### src/rtl/prime_div3_tally.sv
// prime_div3_tally: windowed counts, sum, max prime and longest prime run over
// WINDOW accepted samples, reported as one valid/ready result frame.
module prime_div3_tally #(
   parameter int WINDOW = 8,
   parameter int CNT_W  = 8
) (
   input  logic               clk,
   input  logic               rst_n,
   input  logic               clear,
   input  logic               in_valid,
   output logic               in_ready,
   input  logic [3:0]         in_a,
   input  logic               in_p,
   input  logic               in_d,
   output logic               out_valid,
   input  logic               out_ready,
   output logic [CNT_W-1:0]   out_prime_cnt,
   output logic [CNT_W-1:0]   out_div3_cnt,
   output logic [CNT_W-1:0]   out_both_cnt,
   output logic [CNT_W+3:0]   out_sum,
   output logic [3:0]         out_max_prime,
   output logic [CNT_W-1:0]   out_max_run
);
   localparam logic [0:0] ACCUM  = 1'b0;
   localparam logic [0:0] REPORT = 1'b1;

   logic [0:0]       state_q, state_d;
   logic [CNT_W-1:0] smp_q, smp_d, prime_q, prime_d, div3_q, div3_d, both_q, both_d;
   logic [CNT_W-1:0] cur_q, cur_d, run_q, run_d;
   logic [CNT_W+3:0] sum_q, sum_d;
   logic [3:0]       maxp_q, maxp_d;
   logic [CNT_W-1:0] oprime_q, oprime_d, odiv3_q, odiv3_d, oboth_q, oboth_d, orun_q, orun_d;
   logic [CNT_W+3:0] osum_q, osum_d;
   logic [3:0]       omaxp_q, omaxp_d;

   logic             accept, last;
   logic [CNT_W-1:0] prime_inc, div3_inc, both_inc, cur_inc, run_inc;
   logic [CNT_W+3:0] sum_inc;
   logic [3:0]       maxp_inc;

   assign in_ready      = (state_q == ACCUM);
   assign out_valid     = (state_q == REPORT);
   assign out_prime_cnt = oprime_q;
   assign out_div3_cnt  = odiv3_q;
   assign out_both_cnt  = oboth_q;
   assign out_sum       = osum_q;
   assign out_max_prime = omaxp_q;
   assign out_max_run   = orun_q;

   // Accumulator values including the current sample, used both for normal
   // accumulation and for latching the final sample of a window.
   always_comb begin
      accept    = in_valid && in_ready;
      last      = accept && (smp_q == CNT_W'(WINDOW - 1));
      prime_inc = prime_q + CNT_W'(in_p);
      div3_inc  = div3_q + CNT_W'(in_d);
      both_inc  = both_q + CNT_W'(in_p && in_d);
      sum_inc   = sum_q + (CNT_W+4)'(in_a);
      maxp_inc  = (in_p && in_a > maxp_q) ? in_a : maxp_q;
      cur_inc   = in_p ? cur_q + 1'b1 : '0;
      run_inc   = (cur_inc > run_q) ? cur_inc : run_q;
   end

   always_comb begin
      state_d  = state_q;
      smp_d    = smp_q;
      prime_d  = prime_q;
      div3_d   = div3_q;
      both_d   = both_q;
      sum_d    = sum_q;
      maxp_d   = maxp_q;
      cur_d    = cur_q;
      run_d    = run_q;
      oprime_d = oprime_q;
      odiv3_d  = odiv3_q;
      oboth_d  = oboth_q;
      osum_d   = osum_q;
      omaxp_d  = omaxp_q;
      orun_d   = orun_q;
      if (clear || last) begin
         smp_d   = '0;
         prime_d = '0;
         div3_d  = '0;
         both_d  = '0;
         sum_d   = '0;
         maxp_d  = '0;
         cur_d   = '0;
         run_d   = '0;
      end
      if (clear) begin
         state_d = ACCUM;
      end else if (last) begin
         state_d  = REPORT;
         oprime_d = prime_inc;
         odiv3_d  = div3_inc;
         oboth_d  = both_inc;
         osum_d   = sum_inc;
         omaxp_d  = maxp_inc;
         orun_d   = run_inc;
      end else if (accept) begin
         smp_d   = smp_q + 1'b1;
         prime_d = prime_inc;
         div3_d  = div3_inc;
         both_d  = both_inc;
         sum_d   = sum_inc;
         maxp_d  = maxp_inc;
         cur_d   = cur_inc;
         run_d   = run_inc;
      end else if (out_valid && out_ready) begin
         state_d = ACCUM;
      end
   end

   always_ff @(posedge clk or negedge rst_n) begin
      if (!rst_n) begin
         state_q  <= ACCUM;
         smp_q    <= '0;
         prime_q  <= '0;
         div3_q   <= '0;
         both_q   <= '0;
         sum_q    <= '0;
         maxp_q   <= '0;
         cur_q    <= '0;
         run_q    <= '0;
         oprime_q <= '0;
         odiv3_q  <= '0;
         oboth_q  <= '0;
         osum_q   <= '0;
         omaxp_q  <= '0;
         orun_q   <= '0;
      end else begin
         state_q  <= state_d;
         smp_q    <= smp_d;
         prime_q  <= prime_d;
         div3_q   <= div3_d;
         both_q   <= both_d;
         sum_q    <= sum_d;
         maxp_q   <= maxp_d;
         cur_q    <= cur_d;
         run_q    <= run_d;
         oprime_q <= oprime_d;
         odiv3_q  <= odiv3_d;
         oboth_q  <= oboth_d;
         osum_q   <= osum_d;
         omaxp_q  <= omaxp_d;
         orun_q   <= orun_d;
      end
   end
endmodule

### config.mk
export PLATFORM = asap7
export DESIGN_NAME = prime_div3_tally
export DESIGN_NICKNAME = d
export VERILOG_FILES = /design/src/rtl/prime_div3_tally.sv
export SDC_FILE = /design/constraint.sdc
export NUM_CORES = 1
export LEC_CHECK = 0
export BUFFER_PORTS_ARGS = -buffer_cell BUFx2_ASAP7_75t_R
export CORE_MARGIN = 1
export CORE_UTILIZATION = 55
export CORNER = BC
export DETAILED_ROUTE_END_ITERATION = 6
export GPL_ROUTABILITY_DRIVEN = 0
export PLACE_DENSITY = 0.79
export SYNTH_ARGS = -nofsm -noshare
export SYNTH_HDL_FRONTEND = slang
export SYNTH_SLANG_ARGS = --single-unit
### constraint.sdc
# times in ps, capacitances in fF
create_clock -name clk -period 295 [get_ports clk]
set_input_delay 0 -clock clk [delete_from_list [all_inputs] [get_ports clk]]
set_output_delay 0 -clock clk [all_outputs]
set_load 5 [all_outputs]
==> results.json, run 1 <==
{
  "outcome": "finished, final reports clean",
  "p_sw_mw": 0.372,
  "yosysSeqAreaShare_pct": 43.7,
  "hold_slack_ps": 1.59,
  "syn_avg_cell_area_um2": 0.142,
  "die_area_um2": 236,
  "worstPathRequired_ps": 341,
  "ir_drop_uv": 3870,
  "hp-class": "in -> reg",
  "cp.arrival_ps": 336,
  "multi_input_area_um2": 48.2,
  "synth.distinct_cells": 42,
  "ff_latch_area_um2": 42.8,
  "fillers": 871,
  "start_kind": "flip-flop",
  "row_count": 49,
  "grt_start_max_net_pins": 50,
  "relSlewSlack_pct": 54.4,
  "slew_viol_final": 0,
  "grt_pass1_vias": 6524,
  "area_growth_pct": 19.5,
  "ant_nets": 0,
  "combPwrFrac_pct": 15.6,
  "cts_tree": "built",
  "grt-ovfl-total": 0,
  "drive_above_1_share_pct": 33.8,
  "end_kind": "flip-flop",
  "root_buffer": "BUFx4",
  "power_frac_seq_pct": 28.6,
  "busiest_layer": "M2",
  "wl_per_cell_um": 1.86,
  "synth_top_area_cell": "DFFASRHQNx1",
  "finalCritPeriodShare_pct": 98.5,
  "cp_slowest_cell": "DFFASRHQNx1",
  "switching_share_pct": 28.5,
  "min_path_cells": 6,
  "reg2reg_depth": 6,
  "hold_violations": 0,
  "insertion_delay_ps": 61,
  "use_m2_pct": 22.5,
  "synth_area_um2": 98.1,
  "leakage_nw": 64.6,
  "max_freq_mhz": 3440,
  "gr-usage-m4_pct": 2.69,
  "finalWirelength_um": 1880,
  "ys_warn_count": 1,
  "clkTransAtPathRegs_ps": 11,
  "cp_top_family": "simple AND/OR/NAND/NOR gates",
  "fin_nets": 914,
  "crit_fanout": 49,
  "crit_cells": 6,
  "path_cells": "NAND2x1 > OR4x1 > OR3x2 > BUFx6f > NAND2x1 > OA21x2",
  "finalPower_mw": 1.30,
  "io_buffers": 60,
  "num_io_pins": 61,
  "period_minus_slack_ps": 291,
  "synth_top_area_share_pct": 43.7,
  "num_vias": 7007,
  "antenna_cells": 0,
  "max_stage_delay_ps": 54,
  "cp_common_cell": "NAND2x1",
  "tightest_slew_ps": 146,
  "ys_ff_latch": 113,
  "synth-main-ff-cell": "DFFASRHQNx1",
  "start_util_pct": 55.8,
  "crit_type": "reg -> reg",
  "htreeDepth": 4,
  "intPower_mw": 0.931,
  "syn-instance-count": 690,
  "via_per_inst": 6.94,
  "finalSetupViolations": 0,
  "place_hpwl_um": 1280,
  "drt_iter0_drc": 228,
  "firstDrtPassIters": 4,
  "power.density_nw_per_um2": 11100,
  "synthTopCellsByArea": "DFFASRHQNx1 (44%), AO21x1 (5.2%), NAND2x1 (5.0%), AND3x1 (4.7%), OAI21x1 (4.0%)",
  "fp.dieH_um": 15.4,
  "m3_usage_pct": 21.2,
  "ys_async_sr_fraction_pct": 100,
  "maxCapViolCount": 0,
  "drc": 0,
  "chipWidth_um": 15.4,
  "coreArea_um2": 176,
  "critical_path_buf_inv_count": 1,
  "cts_sinks": 113,
  "track_usage_pct": 10.1,
  "skew_ps": 3.09,
  "cts_buffers": 17,
  "cts_buffer_depth": 2,
  "power_frac_clock_pct": 55.7,
  "grt_pass1_wl_um": 3080
}
==> area by class of cell <==
cell class	count	share of cell area [%]
inverters	75	2.80
tie cells	113	4.22
multi-input cells	458	41.2
clock buffers	27	4.44
clock inverters	2	0.124
repair buffers	123	8.25
well taps	98	2.44
flip-flops and latches	113	36.6
==> worst paths after layout <==
check / slack, ps / from / to
worst min register to register: 40 / out_max_run[7]$_DFFE_PN0P_ / out_max_run[7]$_DFFE_PN0P_
worst max register to register: 4 / out_valid$_DFFE_PN0P_ / out_sum[3]$_DFFE_PN0P_
min in group asynchronous: 7 / rst_n / maxp_q[2]$_DFF_PN0_
worst max-delay path: 4 / out_valid$_DFFE_PN0P_ / out_sum[3]$_DFFE_PN0P_
worst min-delay path: 2 / clear / run_q[3]$_DFF_PN0_
max in group asynchronous: 255 / rst_n / out_div3_cnt[1]$_DFFE_PN0P_
==> stage by stage <==
step | std cells | utilization [%] | instance area (um^2) | worst slack [ps] | TNS (ps)
2_1_floorplan | 802 | - | 103 | -20.1 | -34.8
3_3_place_gp | 942 | 62.0 | 109 | 11.0 | 0
3_5_place_dp | 942 | 62.0 | 109 | 7.09 | 0
4_1_cts | 1005 | 66.4 | 117 | 3.07 | 0
5_1_grt | 1009 | 66.7 | 117 | -0.277 | -0.277
6_report | 1009 | 66.7 | 117 | 4.32 | 0
==> routing by layer <==
metal	vias to the layer above	share of wire (%)	wire length (um)
M1	2630	-	-
M2	3891	35	659
M3	412	53	990
M4	70	9.0	168
M5	4	2.9	55
M6	0	0.053	1
M7	-	0	0
==> cells by family after synthesis <==
kind of cell | after synthesis | synth area share [%]
adders and majority gates | 7 | 1.09
and+or+nand+nor | 252 | 23.3
AOI/OAI and AO/OA | 167 | 19.5
buffers and inverters | 118 | 7.20
other | 1 | 0.0446
xor gates and xnor gates | 32 | 5.23
DFF | 113 | 43.7
==> sequential cells by signal, indices dropped and copies added, names as in the netlist, 4 cells and up <==
register       count
div3_q             8
out_both_cnt       8
out_sum           12
both_q             8
cur_q              8
maxp_q             4
out_prime_cnt      8
out_max_run        8
sum_q             12
out_div3_cnt       8
run_q              8
out_max_prime      4
smp_q              8
prime_q            8
==> cell usage in the layout, fill, tap and decap left out, types with 24 or more instances in the layout <==
cell         Yosys  layout
DFFASRHQNx1    113     113
TIEHIx1          1     113
BUFx2           31      97
INVx1           75      75
AO21x1          58      58
NAND2x1         56      56
AND3x1          53      53
OR3x1           42      41
OAI21x1         34      34
AND2x2          32      32
OA211x2         24      24
==> worst register-to-register path, stage by stage, from the launching register on <==
cell and delay (ps):
DFFASRHQNx1 54, NAND2x1 13, OR4x1 44, OR3x2 48
BUFx6f 28, NAND2x1 70, OA21x2 19
==> timing repair <==
action / CTS / global route
resized for setup: 0 / 1
setup endpoints to repair: 0 / 3
hold endpoints to repair: 91 / 1
setup buffers: 0 / 3
hold buffers: 34 / 1
==> power by group through the flow <==
stage	clock network [mW]	logic (mW)	registers, mW
after detailed placement	0	0.191	0.380
after floorplan	0	0.161	0.379
final	0.726	0.204	0.373
after CTS	0.730	0.202	0.373
after global placement	0	0.188	0.380
after global routing	0.750	0.213	0.374
==> cells in the mapped netlist, types with 4 or more instances <==
cell,instances
DFFASRHQNx1,113
AND3x1,53
OA21x2,16
AND4x1,6
OA211x2,24
NOR2x1,20
OR3x1,42
OR4x1,8
OR3x2,8
NAND2x1,56
AO21x1,58
AND2x2,32
BUFx2,31
XOR2x2,21
OA22x2,5
OAI21x1,34
XNOR2x2,11
OR2x2,21
INVx1,75
AO31x2,6
AOI21x1,6
BUFx6f,4
MAJx2,5
BUFx3,5
AOI211x1,4
(Power assumes the default switching activity.)
==> inputs of run 2 (changes only) <==
- clock period: 295 -> 260 ps (I/O delays scaled with it)
==> results.json, run 2 (synthesis gave the netlist of run 1 again) <==
{
  "firstDrtPassIters": 4,
  "m4_length_um": 202,
  "io_buffers": 60,
  "slew_viol_final": 0,
  "die_area_um2": 236,
  "path_cells": "INVx1 > AND2x2 > MAJx2 > MAJx2 > FAx1 > OR3x1 > OR2x2 > OR3x1 > OR2x2 > NOR2x1 > XNOR2x2 > OA211x2",
  "cts_buffer_depth": 2,
  "grt-ovfl-total": 0,
  "grt_pass1_vias": 6761,
  "area_growth_pct": 23.3,
  "power_frac_seq_pct": 29.2,
  "wl_per_cell_um": 1.87,
  "reg2reg_depth": 12,
  "num_vias": 7237,
  "crit_type": "reg -> reg",
  "htreeDepth": 4,
  "cts_buffers": 17,
  "drc": 0,
  "track_usage_pct": 10.7,
  "insertion_delay_ps": 64,
  "min_from": "clear",
  "hold_violations": 3,
  "placed_cell_area_um2": 112,
  "crit_fanout": 2,
  "chipWidth_um": 15.4,
  "fin_nets": 958,
  "via_per_inst": 6.85,
  "outcome": "finished, violations left",
  "fin_ws_ps": -18.4,
  "skew_ps": 6.79,
  "reg2reg_to": "sum_q[11]$_DFF_PN0_",
  "violations": "negative hold slack, negative setup slack",
  "place_hpwl_um": 1380,
  "worstReg2RegStart": "sum_q[0]$_DFF_PN0_",
  "antenna_cells": 0,
  "cp-startpoint": "sum_q[0]$_DFF_PN0_",
  "finalWirelength_um": 1980,
  "most-common-layout-cells": "DFFASRHQNx1 (113), TIEHIx1 (113), BUFx2 (98), INVx1 (75), BUFx3 (59)",
  "crit_path_end": "sum_q[11]$_DFF_PN0_",
  "maxCapViolCount": 0,
  "rrSetupSlack_ps": -18,
  "hp-class": "in -> reg",
  "clkTransAtPathRegs_ps": 12,
  "final_util_pct": 68.8,
  "ir_drop_uv": 4420,
  "wl_m3_um": 1050,
  "grt_pass1_wl_um": 3250,
  "end_kind": "flip-flop",
  "power_frac_clock_pct": 52.6,
  "fp.dieH_um": 15.4,
  "ant_nets": 0,
  "cts_tree": "built",
  "max_freq_mhz": 3590,
  "final_area_um2": 121,
  "grt_start_max_net_pins": 47,
  "cts_sinks": 113,
  "worstPathRequired_ps": 307,
  "num_io_pins": 61,
  "period_minus_slack_ps": 278,
  "cp.arrival_ps": 325,
  "intPower_mw": 0.974,
  "relSlewSlack_pct": 60.9,
  "coreArea_um2": 176,
  "drive_above_1_share_pct": 37.4,
  "power.density_nw_per_um2": 11900,
  "wl_m2_um": 681,
  "cp_slowest_cell": "DFFASRHQNx1",
  "p_sw_mw": 0.468,
  "root_buffer": "BUFx4",
  "fillers": 839,
  "start_util_pct": 55.8,
  "finalCritPeriodShare_pct": 107,
  "leakage_nw": 69.4,
  "finalSetupViolations": 20,
  "drt_iter0_drc": 131,
  "start_kind": "flip-flop",
  "combPwrFrac_pct": 18.2,
  "switching_share_pct": 32.4,
  "row_count": 49,
  "hold_slack_ps": -1.49,
  "ff_latch_area_um2": 42.8,
  "rsz0062_at_grt": "yes",
  "multi_input_area_um2": 48.2,
  "tightest_slew_ps": 125,
  "max_stage_delay_ps": 42
}
==> run 2: worst min-delay path by stage <==
| stage | end | slack [ps] | cells after the start |
|---|---|---|---|
| floorplan | both_q[0]$_DFF_PN0_ | -17 | 0 |
| global placement | smp_q[1]$_DFF_PN0_ | 20 | 2 |
| detailed placement | out_valid$_DFFE_PN0P_ | 22 | 3 |
| CTS | out_max_prime[1]$_DFFE_PN0P_ | 0.4 | 5 |
| global route | smp_q[2]$_DFF_PN0_ | 1 | 5 |
| finish | smp_q[2]$_DFF_PN0_ | -1 | 5 |
==> run 2: final cells by class <==
type                            instances  share of cell area, %
Multi-Input combinational cell        458                   39.9
Tie cell                              113                   4.09
Inverter                               75                   2.71
Tap cell                               98                   2.36
Clock buffer                           21                   3.33
Timing Repair Buffer                  167                   11.4
Clock inverter                         11                  0.772
Sequential cell                       113                   35.4
==> run 2: metal layers <==
metal | track usage [%] | share of wire [%] | vias up
M1 | - | - | 2720
M2 | 24.0 | 34 | 3974
M3 | 23.2 | 53 | 490
M4 | 2.78 | 10 | 53
M5 | 2.37 | 2.0 | 0
M6 | 0 | 0 | 0
M7 | 0 | 0 | -
==> run 2: repair_timing <==
| item | in CTS | in global routing |
|---|---|---|
| endpoints found under the hold margin | 84 | 2 |
| pin swaps | 19 | 14 |
| hold buffers | 35 | 2 |
| setup buffers | 10 | 3 |
| endpoints found under the setup margin | 21 | 21 |
| gates resized for setup | 3 | 0 |
==> run 2: critical path: cells and delay by family (launching register included) <==
kind	cells	cell delay, ps
AO/OA/AOI/OAI	1	19
XOR/XNOR	1	24
adder cells (fa/ha/maj)	3	50
buffers and inverters	1	11
flip-flops	1	42
AND/OR/NAND/NOR	6	114
==> run 2: metrics by stage <==
| stage | total power, mW | instances | setup WS (ps) | setup TNS [ps] |
|---|---|---|---|---|
| final | 1.44 | 1056 | -18.4 | -129 |
| after global routing | 1.48 | 1056 | -24.5 | -247 |
| after CTS | 1.44 | 1053 | -16.1 | -80.9 |
| after detailed placement | 0.670 | 978 | -14.1 | -147 |
| after global placement | 0.666 | 978 | -9.43 | -73.2 |
| after floorplan | 0.613 | 802 | -55.1 | -429 |
==> run 2: power by group through the flow <==
stage               Combinational, mW  Sequential (mW)  Clock [mW]
CTS                             0.258            0.421       0.762
global placement                0.237            0.429           0
finish                          0.262            0.421       0.758
global route                    0.273            0.421       0.784
floorplan                       0.183            0.430           0
detailed placement              0.241            0.429           0
==> inputs of run 3 (changes only) <==
- ABC_AREA: unset -> 1
- CTS_BUF_LIST: unset -> BUFx8_ASAP7_75t_R BUFx16f_ASAP7_75t_R
- clock period: 260 -> 249 ps (I/O delays scaled with it)
==> results.json, run 3 <==
{
  "ys_ff_latch": 113,
  "clkTransAtPathRegs_ps": 9,
  "violations": "negative setup slack",
  "power_frac_clock_pct": 52.5,
  "path_cells": "BUFx3 > XOR2x2 > AND3x4 > NOR2x1 > NAND2x1 > NOR2x1 > NAND2x1 > INVx1 > NAND3x1 > OAI21x1 > BUFx6f > NAND2x1 > NAND2x1 > AOI21x1",
  "cts_buffers": 17,
  "ant_nets": 0,
  "grt_start_max_net_pins": 54,
  "row_count": 48,
  "max_stage_delay_ps": 48,
  "cp_common_cell": "NAND2x1",
  "ir_drop_uv": 5710,
  "fin_ws_ps": -12.1,
  "coreArea_um2": 171,
  "num_io_pins": 61,
  "finalCritPeriodShare_pct": 105,
  "relSlewSlack_pct": 52.5,
  "wl_per_cell_um": 1.76,
  "start_kind": "flip-flop",
  "hp-class": "in -> reg",
  "yosysMostFrequentCell": "INVx1",
  "slew_viol_final": 0,
  "htreeDepth": 4,
  "hold_slack_ps": 1.18,
  "synth-main-ff-cell": "DFFASRHQNx1",
  "multi_input_area_um2": 46.8,
  "drt_iter0_drc": 121,
  "syn-instance-count": 703,
  "final_area_um2": 121,
  "most-common-layout-cells": "INVx1 (118), DFFASRHQNx1 (113), TIEHIx1 (113), BUFx2 (93), NOR2x1 (83)",
  "power_frac_seq_pct": 28.1,
  "grt_pass1_wl_um": 3100,
  "placed_cell_area_um2": 111,
  "fin_nets": 972,
  "rsz0062_at_grt": "yes",
  "io_buffers": 60,
  "ff_latch_area_um2": 42.8,
  "chipWidth_um": 15.2,
  "p_sw_mw": 0.587,
  "finalSetupViolations": 18,
  "cp_slowest_cell": "DFFASRHQNx1",
  "synthTopCellsByCount": "INVx1 (116), DFFASRHQNx1 (113), NOR2x1 (84)",
  "layout.cells.most_common": "INVx1",
  "intPower_mw": 1.35,
  "finalPower_mw": 1.94,
  "drive_above_1_share_pct": 33.3,
  "firstDrtPassIters": 3,
  "final_util_pct": 71.1,
  "finalWirelength_um": 1880,
  "outcome": "finished, violations left",
  "insertion_delay_ps": 60,
  "syn_avg_cell_area_um2": 0.137,
  "ys_warn_count": 1,
  "track_usage_pct": 10.4,
  "fillers": 799,
  "yosysSeqAreaShare_pct": 44.6,
  "end_kind": "flip-flop",
  "crit_fanout": 6,
  "synth_area_um2": 96.1,
  "cts_buffer_depth": 2,
  "place_hpwl_um": 1300,
  "die_area_um2": 232,
  "synthTopCellsByArea": "DFFASRHQNx1 (45%), NOR2x1 (7.6%), AO21x1 (7.0%), XOR2x2 (5.3%), INVx1 (5.3%)",
  "max_freq_mhz": 3830,
  "grt-ovfl-total": 0,
  "skew_ps": 7.37,
  "grt_pass1_vias": 6572,
  "via_per_inst": 6.43,
  "critical_path_buf_inv_count": 3,
  "cp_top_family": "simple AND/OR/NAND/NOR gates",
  "power.density_nw_per_um2": 16000,
  "hold_violations": 0,
  "leakage_nw": 69.8,
  "maxCapViolCount": 0,
  "tightest_slew_ps": 152,
  "drc": 0,
  "root_buffer": "BUFx8",
  "synth_top_area_cell": "DFFASRHQNx1",
  "area_growth_pct": 26.4,
  "switching_share_pct": 30.3,
  "start_util_pct": 56.3,
  "cp.arrival_ps": 301,
  "cts_sinks": 113,
  "fp.dieH_um": 15.2,
  "combPwrFrac_pct": 19.4,
  "post-place-ws_ps": -15.2,
  "synth_top_area_share_pct": 44.6,
  "worstPathRequired_ps": 289,
  "cts_tree": "built",
  "synth.distinct_cells": 30,
  "num_vias": 6862,
  "crit_type": "reg -> reg",
  "antenna_cells": 0,
  "ys_async_sr_fraction_pct": 100,
  "period_minus_slack_ps": 261
}
run 3: final timing paths:
path | start | to | slack (ps) | depth (start not counted)
worst min-delay path | in_p | run_q[2]$_DFF_PN0_ | 1 | 6
worst min register to register | maxp_q[0]$_DFF_PN0_ | maxp_q[0]$_DFF_PN0_ | 45 | 1
max in group asynchronous | rst_n | cur_q[3]$_DFF_PN0_ | 189 | 6
min in group asynchronous | rst_n | out_max_run[2]$_DFFE_PN0P_ | 9 | 6
worst max register to register | cur_q[1]$_DFF_PN0_ | run_q[4]$_DFF_PN0_ | -12 | 14
worst max-delay path | cur_q[1]$_DFF_PN0_ | run_q[4]$_DFF_PN0_ | -12 | 14
run 3: layout make-up:
type	instances	area share (%)
clock buffer	19	4.66
clock inverter	13	0.708
inverter	117	4.24
multi-input combinational	444	38.5
sequential	113	35.3
tap	96	2.30
tie	113	4.07
timing repair buffer	153	10.3
run 3: power by group through the flow:
stage          Clock (mW)  Combinational (mW)  Sequential [mW]
2_1_floorplan           0               0.271            0.551
3_3_place_gp            0               0.336            0.552
3_5_place_dp            0               0.342            0.553
4_1_cts              1.02               0.363            0.544
5_1_grt              1.05               0.392            0.546
6_report             1.02               0.375            0.544
run 3: worst reg2reg max path: cells and delay by family, from the launching register on:
kind	cells	stage delay, ps
AOI/OAI and AO/OA	2	22
and+or+nand+nor	8	98
buffers and inverters	3	49
DFF	1	48
xor gates and xnor gates	1	28
run 3: layer usage:
metal	vias to the layer above	wire, um	global-route usage (%)
M7	-	0	0
M6	0	0	0
M5	0	35	2.18
M4	43	204	3.14
M3	424	1020	22.5
M2	3781	629	22.6
M1	2614	-	-
run 3: cell families (layout without fill, tap and decap cells):
group                    after synthesis  after routing  synth area share, %
AND/OR/NAND/NOR                      211            211                 20.7
buffers and inverters                145            302                 7.46
XOR/XNOR                              36             36                 6.01
flip-flops                           113            113                 44.6
adder cells (fa/ha/maj)                5              5                0.834
AO/OA/AOI/OAI                        192            192                 20.3
other                                  1            113               0.0455
run 3: per-stage QoR:
stage	instances	TNS [ps]
6_report	1068	-164
5_1_grt	1068	-312
4_1_cts	1062	-95.6
3_5_place_dp	990	-189
3_3_place_gp	990	-100
2_1_floorplan	815	-123
run 3: repair_timing:
item                                    in CTS  in global routing
resized for setup                            2                  7
pin swaps                                   20                 13
setup buffers                                9                  4
endpoints found under the hold margin       62                  9
endpoints found under the setup margin      18                 22
hold buffers                                31                  2
